File: src/rtl/tics_flop_bank_ctrl.sv
// tics_flop_bank_ctrl
// Sequencer and round-robin arbiter for a DEPTH x WIDTH bank of tics flop cells.
// Two requesters (A, B) share the bank. Writes are expanded into select/data
// setup, a one-cycle latch strobe and a hold phase. Reads sample the selected
// word of the cell Q bus and return it as a one-cycle rd_valid pulse.
//
// Optional feature macro: TICS_CLEAR_EN
//   Defined   : every write first spends one CLEAR cycle with out_clr = 1.
//   Undefined : the CLEAR state does not exist and out_clr is always 0.
module tics_flop_bank_ctrl #(
    parameter int WIDTH     = 8,
    parameter int DEPTH     = 4,
    parameter int ADDR_W    = 2,
    parameter int SETUP_CYC = 2,
    parameter int HOLD_CYC  = 1
) (
    input  logic                     in_clk,
    input  logic                     in_rst,

    input  logic                     req_a_valid,
    output logic                     req_a_ready,
    input  logic                     req_a_we,
    input  logic [ADDR_W-1:0]        req_a_addr,
    input  logic [WIDTH-1:0]         req_a_data,

    input  logic                     req_b_valid,
    output logic                     req_b_ready,
    input  logic                     req_b_we,
    input  logic [ADDR_W-1:0]        req_b_addr,
    input  logic [WIDTH-1:0]         req_b_data,

    output logic                     rd_valid,
    output logic                     rd_id,
    output logic [WIDTH-1:0]         rd_data,

    output logic [DEPTH-1:0]         out_sel,
    output logic [WIDTH-1:0]         out_d,
    output logic                     out_strobe,
    output logic                     out_clr,
    input  logic [DEPTH*WIDTH-1:0]   in_q,

    output logic                     busy
);

    // Phase counter is wide enough for the longer of the setup and hold phases.
    localparam int MAX_CYC = (SETUP_CYC > HOLD_CYC) ? SETUP_CYC : HOLD_CYC;
    localparam int CNT_W   = $clog2(MAX_CYC + 1);

    localparam logic [CNT_W-1:0] SETUP_LAST = CNT_W'(SETUP_CYC - 1);
    localparam logic [CNT_W-1:0] HOLD_LAST  = CNT_W'(HOLD_CYC - 1);
    localparam logic [CNT_W-1:0] CNT_MAX    = CNT_W'(MAX_CYC);

    typedef enum logic [2:0] {
        ST_IDLE   = 3'd0,
`ifdef TICS_CLEAR_EN
        ST_CLEAR  = 3'd1,
`endif
        ST_SETUP  = 3'd2,
        ST_STROBE = 3'd3,
        ST_HOLD   = 3'd4,
        ST_READ   = 3'd5,
        ST_RDOUT  = 3'd6
    } state_t;

    state_t             state_q;
    state_t             state_d;
    logic [CNT_W-1:0]   cnt_q;

    // rr_last_b_q = 1 means B was served last, so A wins the next tie.
    logic               rr_last_b_q;
    logic               owner_b_q;
    logic               we_q;
    logic [ADDR_W-1:0]  addr_q;
    logic [WIDTH-1:0]   data_q;
    logic [WIDTH-1:0]   rd_data_q;

    logic               grant_a;
    logic               grant_b;
    logic               xfer;
    logic               xfer_we;
    logic [DEPTH-1:0]   sel_hot;
    logic [WIDTH-1:0]   rd_word;

    // Round-robin grant, only offered while idle and out of reset.
    always_comb begin
        grant_a = 1'b0;
        grant_b = 1'b0;
        if (state_q == ST_IDLE && !in_rst) begin
            if (req_a_valid && (!req_b_valid || rr_last_b_q)) begin
                grant_a = 1'b1;
            end else if (req_b_valid) begin
                grant_b = 1'b1;
            end
        end
    end

    assign req_a_ready = grant_a;
    assign req_b_ready = grant_b;
    assign xfer        = grant_a | grant_b;
    assign xfer_we     = grant_b ? req_b_we : req_a_we;

    // Decode the latched address; out-of-range addresses select no word and read 0.
    always_comb begin
        sel_hot = '0;
        rd_word = '0;
        for (int i = 0; i < DEPTH; i++) begin
            if (addr_q == ADDR_W'(i)) begin
                sel_hot[i] = 1'b1;
                rd_word    = in_q[i*WIDTH +: WIDTH];
            end
        end
    end

    // State register and phase counter; the counter restarts on every state change and saturates.
    always_ff @(posedge in_clk) begin
        if (in_rst) begin
            state_q <= ST_IDLE;
            cnt_q   <= '0;
        end else begin
            state_q <= state_d;
            if (state_d != state_q) begin
                cnt_q <= '0;
            end else if (cnt_q != CNT_MAX) begin
                cnt_q <= cnt_q + 1'b1;
            end
        end
    end

    // Capture the granted request and advance the round-robin pointer on each transfer.
    always_ff @(posedge in_clk) begin
        if (in_rst) begin
            rr_last_b_q <= 1'b1;
            owner_b_q   <= 1'b0;
            we_q        <= 1'b0;
            addr_q      <= '0;
            data_q      <= '0;
        end else if (xfer) begin
            rr_last_b_q <= grant_b;
            owner_b_q   <= grant_b;
            we_q        <= xfer_we;
            addr_q      <= grant_b ? req_b_addr : req_a_addr;
            data_q      <= grant_b ? req_b_data : req_a_data;
        end
    end

    // Read data is sampled at the end of READ and held until the next read.
    always_ff @(posedge in_clk) begin
        if (in_rst) begin
            rd_data_q <= '0;
        end else if (state_q == ST_READ) begin
            rd_data_q <= rd_word;
        end
    end

    assign rd_data = rd_data_q;

    // Next-state logic for the write and read sequences.
    always_comb begin
        state_d = state_q;
        case (state_q)
            ST_IDLE: begin
                if (xfer) begin
                    if (xfer_we) begin
`ifdef TICS_CLEAR_EN
                        state_d = ST_CLEAR;
`else
                        state_d = ST_SETUP;
`endif
                    end else begin
                        state_d = ST_READ;
                    end
                end
            end
`ifdef TICS_CLEAR_EN
            ST_CLEAR: begin
                state_d = ST_SETUP;
            end
`endif
            ST_SETUP: begin
                if (cnt_q == SETUP_LAST) begin
                    state_d = ST_STROBE;
                end
            end
            ST_STROBE: begin
                state_d = ST_HOLD;
            end
            ST_HOLD: begin
                if (cnt_q == HOLD_LAST) begin
                    state_d = ST_IDLE;
                end
            end
            ST_READ: begin
                state_d = ST_RDOUT;
            end
            ST_RDOUT: begin
                state_d = ST_IDLE;
            end
            default: begin
                state_d = ST_IDLE;
            end
        endcase
    end

    // Cell-side and read-return outputs decoded from the current state.
    always_comb begin
        out_sel    = '0;
        out_d      = '0;
        out_strobe = 1'b0;
        out_clr    = 1'b0;
        rd_valid   = 1'b0;
        rd_id      = 1'b0;
        case (state_q)
`ifdef TICS_CLEAR_EN
            ST_CLEAR: begin
                out_clr = 1'b1;
                out_sel = sel_hot;
            end
`endif
            ST_SETUP: begin
                out_sel = sel_hot;
                out_d   = data_q;
            end
            ST_STROBE: begin
                out_sel    = sel_hot;
                out_d      = data_q;
                out_strobe = 1'b1;
            end
            ST_HOLD: begin
                out_sel = sel_hot;
                out_d   = data_q;
            end
            ST_READ: begin
                out_sel = sel_hot;
            end
            ST_RDOUT: begin
                rd_valid = 1'b1;
                rd_id    = owner_b_q;
            end
            default: begin
                out_sel = '0;
            end
        endcase
    end

    assign busy = (state_q != ST_IDLE);

    // The latched write-enable only steers the IDLE decision through xfer_we;
    // keep it referenced so the captured request stays complete for debug.
    logic unused_we;
    assign unused_we = we_q;

endmodule

File: config.mk
export PLATFORM = ihp-sg13g2
export DESIGN_NAME = tics_flop_bank_ctrl
export DESIGN_NICKNAME = d
export VERILOG_FILES = /design/src/rtl/tics_flop_bank_ctrl.sv
export SDC_FILE = /design/constraint.sdc
export NUM_CORES = 1
export LEC_CHECK = 0
export CAP_MARGIN = 20
export CORE_UTILIZATION = 25
export DETAILED_ROUTE_END_ITERATION = 10
export DONT_BUFFER_PORTS = 1
export PLACE_DENSITY_LB_ADDON = 0.1
export RECOVER_POWER = 50
export SYNTH_ARGS = -nofsm -noshare
export SYNTH_HDL_FRONTEND = slang
export SYNTH_SLANG_ARGS = --single-unit
File: constraint.sdc
create_clock -name in_clk -period 3 [get_ports in_clk]
set_input_delay 0.6 -clock in_clk [delete_from_list [all_inputs] [get_ports in_clk]]
set_output_delay 0.6 -clock in_clk [all_outputs]
set_load 0.05 [all_outputs]
==> impl_metrics.py <==
metrics = {
    "synth": {
        "seq_area_frac_synth_pct": 42.3,
        "synth_top_area_share_pct": 42.3,
        "synthTopCellsByArea": "dfrbpq_1, mux4_1, a21oi_1, nand2_1, o21ai_1",
        "synth_warnings": 1,
        "synthFlopType": "dfrbpq_1",
        "syn_avg_cell_area_um2": 15.5,
        "synth_cells": 187,
        "ys_ff_latch": 25,
        "synth_top_area_cell": "dfrbpq_1",
        "post_synth_num_cell_types": 26,
        "synth_area_um2": 2890,
        "synth_common_cells": "a21oi_1, nand2_1, dfrbpq_1, o21ai_1, nor2b_1",
    },
    "sta": {
        "tightest_slew_ps": 501,
        "fin_setup_tns_ps": 0,
        "drv_fanout": 0,
        "max_slew_margin_pct": 80.0,
        "fin_worst_skew_ps": 4.69,
        "finalCriticalPeriod_ps": 2030,
        "setup_viol": 0,
        "drv_slew": 0,
        "fin_crit_sh_pct": 67.6,
        "rsz0062_at_grt": "no",
        "finalHoldViolations": 0,
        "max_freq_mhz": 493,
    },
    "worst_hold_path": {
        "worstHoldPathType": "reg -> reg",
        "holdPathStages": 2,
    },
    "setup_path": {
        "crit_family": "simple AND/OR/NAND/NOR gates",
        "slowest_delay_ps": 460,
        "arrival_ps": 1430,
        "end_kind": "output pin",
        "critPathKind": "reg -> out",
        "start_kind": "flip-flop",
        "rr_worst_depth": 5,
        "worst-path-buf-inv": 2,
        "path_cells": "buf_1 > inv_1 > nor2_1 > a21oi_1 > nor2b_1",
        "cp.required_ps": 2400,
        "worstSetupPathDepth": 5,
        "critPathMaxFanout": 8,
        "slowest_stage": "nor2b_1",
    },
    "layout": {
        "nets": 275,
        "fin_util_pct": 27.2,
        "syn2layout_area_growth_pct": 6.46,
        "antenna_cells": 0,
        "drive_above_1_share_pct": 2.75,
        "fillCellCount": 807,
    },
    "die": {
        "fp.coreArea_um2": 11300,
        "rows": 28,
        "ios": 85,
        "die_area_um2": 20300,
        "num_tap_cells": 0,
        "start_util_pct": 25.5,
        "dieHeight_um": 143,
        "die_x_um": 143,
    },
    "routing": {
        "first_pass_iters": 4,
        "viasPerCell": 5.89,
        "vias": 1283,
        "wl_per_cell_um": 32.6,
        "first_iter_violations": 62,
        "drcViolationCount": 0,
        "drtAntennaViolNets": 0,
        "wirelength_um": 7110,
    },
    "cts": {
        "htreeDepth": 2,
        "clkTransAtPathRegs_ps": 50,
        "holdBufCountCts": 0,
        "post_cts_resized": 0,
        "cts_setup_buffers": 0,
        "clock_sinks": 25,
        "root_buffer": "buf_4",
        "clkLatencyLatePin_ps": 200,
        "clock_path_buffers": 2,
        "cts-buffers-inserted": 5,
        "cts_tree": "done",
    },
    "power": {
        "power.density_nw_per_um2": 281,
        "ir_drop_mv": 2.36,
        "cellLeakagePower_nw": 517,
    },
    "global_routing": {
        "grt_pass1_wl_um": 10100,
        "grt_pass1_vias": 1402,
        "grt_max_degree": 19,
        "antenna_found_initial": 0,
        "grt-ovfl-total": 0,
        "grt_use_total_pct": 4.76,
    },
    "run_status": {
        "outcome": "finished, final reports clean",
    },
    "placement": {
        "portBuffers": 0,
        "place_hpwl_um": 5890,
        "gp_congestion": 0.511,
    },
    "run": {
        "drv_cap": 0,
    },
}
## metrics by stage
step	total power, W	hold WS [ps]	setup slack, ps	cell area [µm²]	std cells
3_3_place_gp	0.000735	299	1160	3010	210
3_5_place_dp	0.000735	301	1130	3010	210
2_1_floorplan	0.000707	281	1150	3070	211
5_1_grt	0.000911	326	759	3080	218
4_1_cts	0.000881	317	897	3100	218
6_report	0.000867	315	971	3080	218
## kinds of logic (layout without fill, tap and decap cells)
kind of cell           Yosys count  after routing  synth area share [%]
buffers and inverters           23             30                  7.02
muxes                            9              9                  11.2
other                            2             26                 0.502
and+or+nand+nor                 77             77                  22.7
DFF                             25             25                  42.3
AOI/OAI and AO/OA               51             51                  16.3
## final timing paths
kind | slack [ps] | end | from
setup reg to reg | 1550 | addr_q[0] | state_q[0]
setup / recovery | 970 | out_d[2] | state_q[2]
hold reg to reg | 310 | owner_b_q | owner_b_q
hold / removal | 310 | owner_b_q | owner_b_q
## power by group
group	total [W]	internal [W]	switching, W
logic	0.000210	0.0000785	0.000131
clock network	0.000142	0.0000648	0.0000770
registers	0.000515	0.000494	0.0000203
## area by class of cell
cell class	instances	area, µm²	share of cell area (%)
clock buffers	5	72.6	2.36
clock inverters	3	16.3	0.530
inverters	10	54.4	1.77
multi-input cells	137	1440	46.6
flip-flops and latches	25	1220	39.8
tie cells	26	189	6.12
repair buffers	12	87.1	2.83
## per-layer routing
layer	vias to the layer above	wire [µm]	part of all wire [%]	GRT usage, %
Metal4	0	43	0.60	0
Metal5	-	0	0	0
Metal2	568	3440	48	10.4
Metal3	9	3630	51	8.77
Metal1	706	-	-	-
## flip-flops by register name (all words and copies together), names as in the netlist
name         cells
rr_last_b_q      1
data_q           8
owner_b_q        1
rd_data          8
state_q          3
cnt_q            2
addr_q           2
## worst reg2reg max path, stage by stage, from the launching register on
cell	delay (ps)
dfrbpq_1	240
buf_1	160
nor4_1	300
nand2b_1	280
buf_1	180
a221oi_1	150
## cells in the final DEF, fill, tap and decap left out
cell type  Yosys  routed
nor2_1         8       9
and3_1         1       1
tiehi          1      25
nor2b_1       14      14
nand4_1        1       1
mux4_1         8       8
buf_1          6      12
a22oi_1        2       2
a21oi_1       32      32
a221oi_1       1       1
nand2_1       32      32
nor3_1         7       7
or4_2          1       1
dfrbpq_1      25      25
inv_1         10      13
mux2_1         1       1
o21ai_1       16      16
nor4_1         2       3
and2_1         7       7
nand2b_1       2       2
tielo          1       1
buf_4          1       5
No activity file was read; power rests on OpenSTA's default activity.
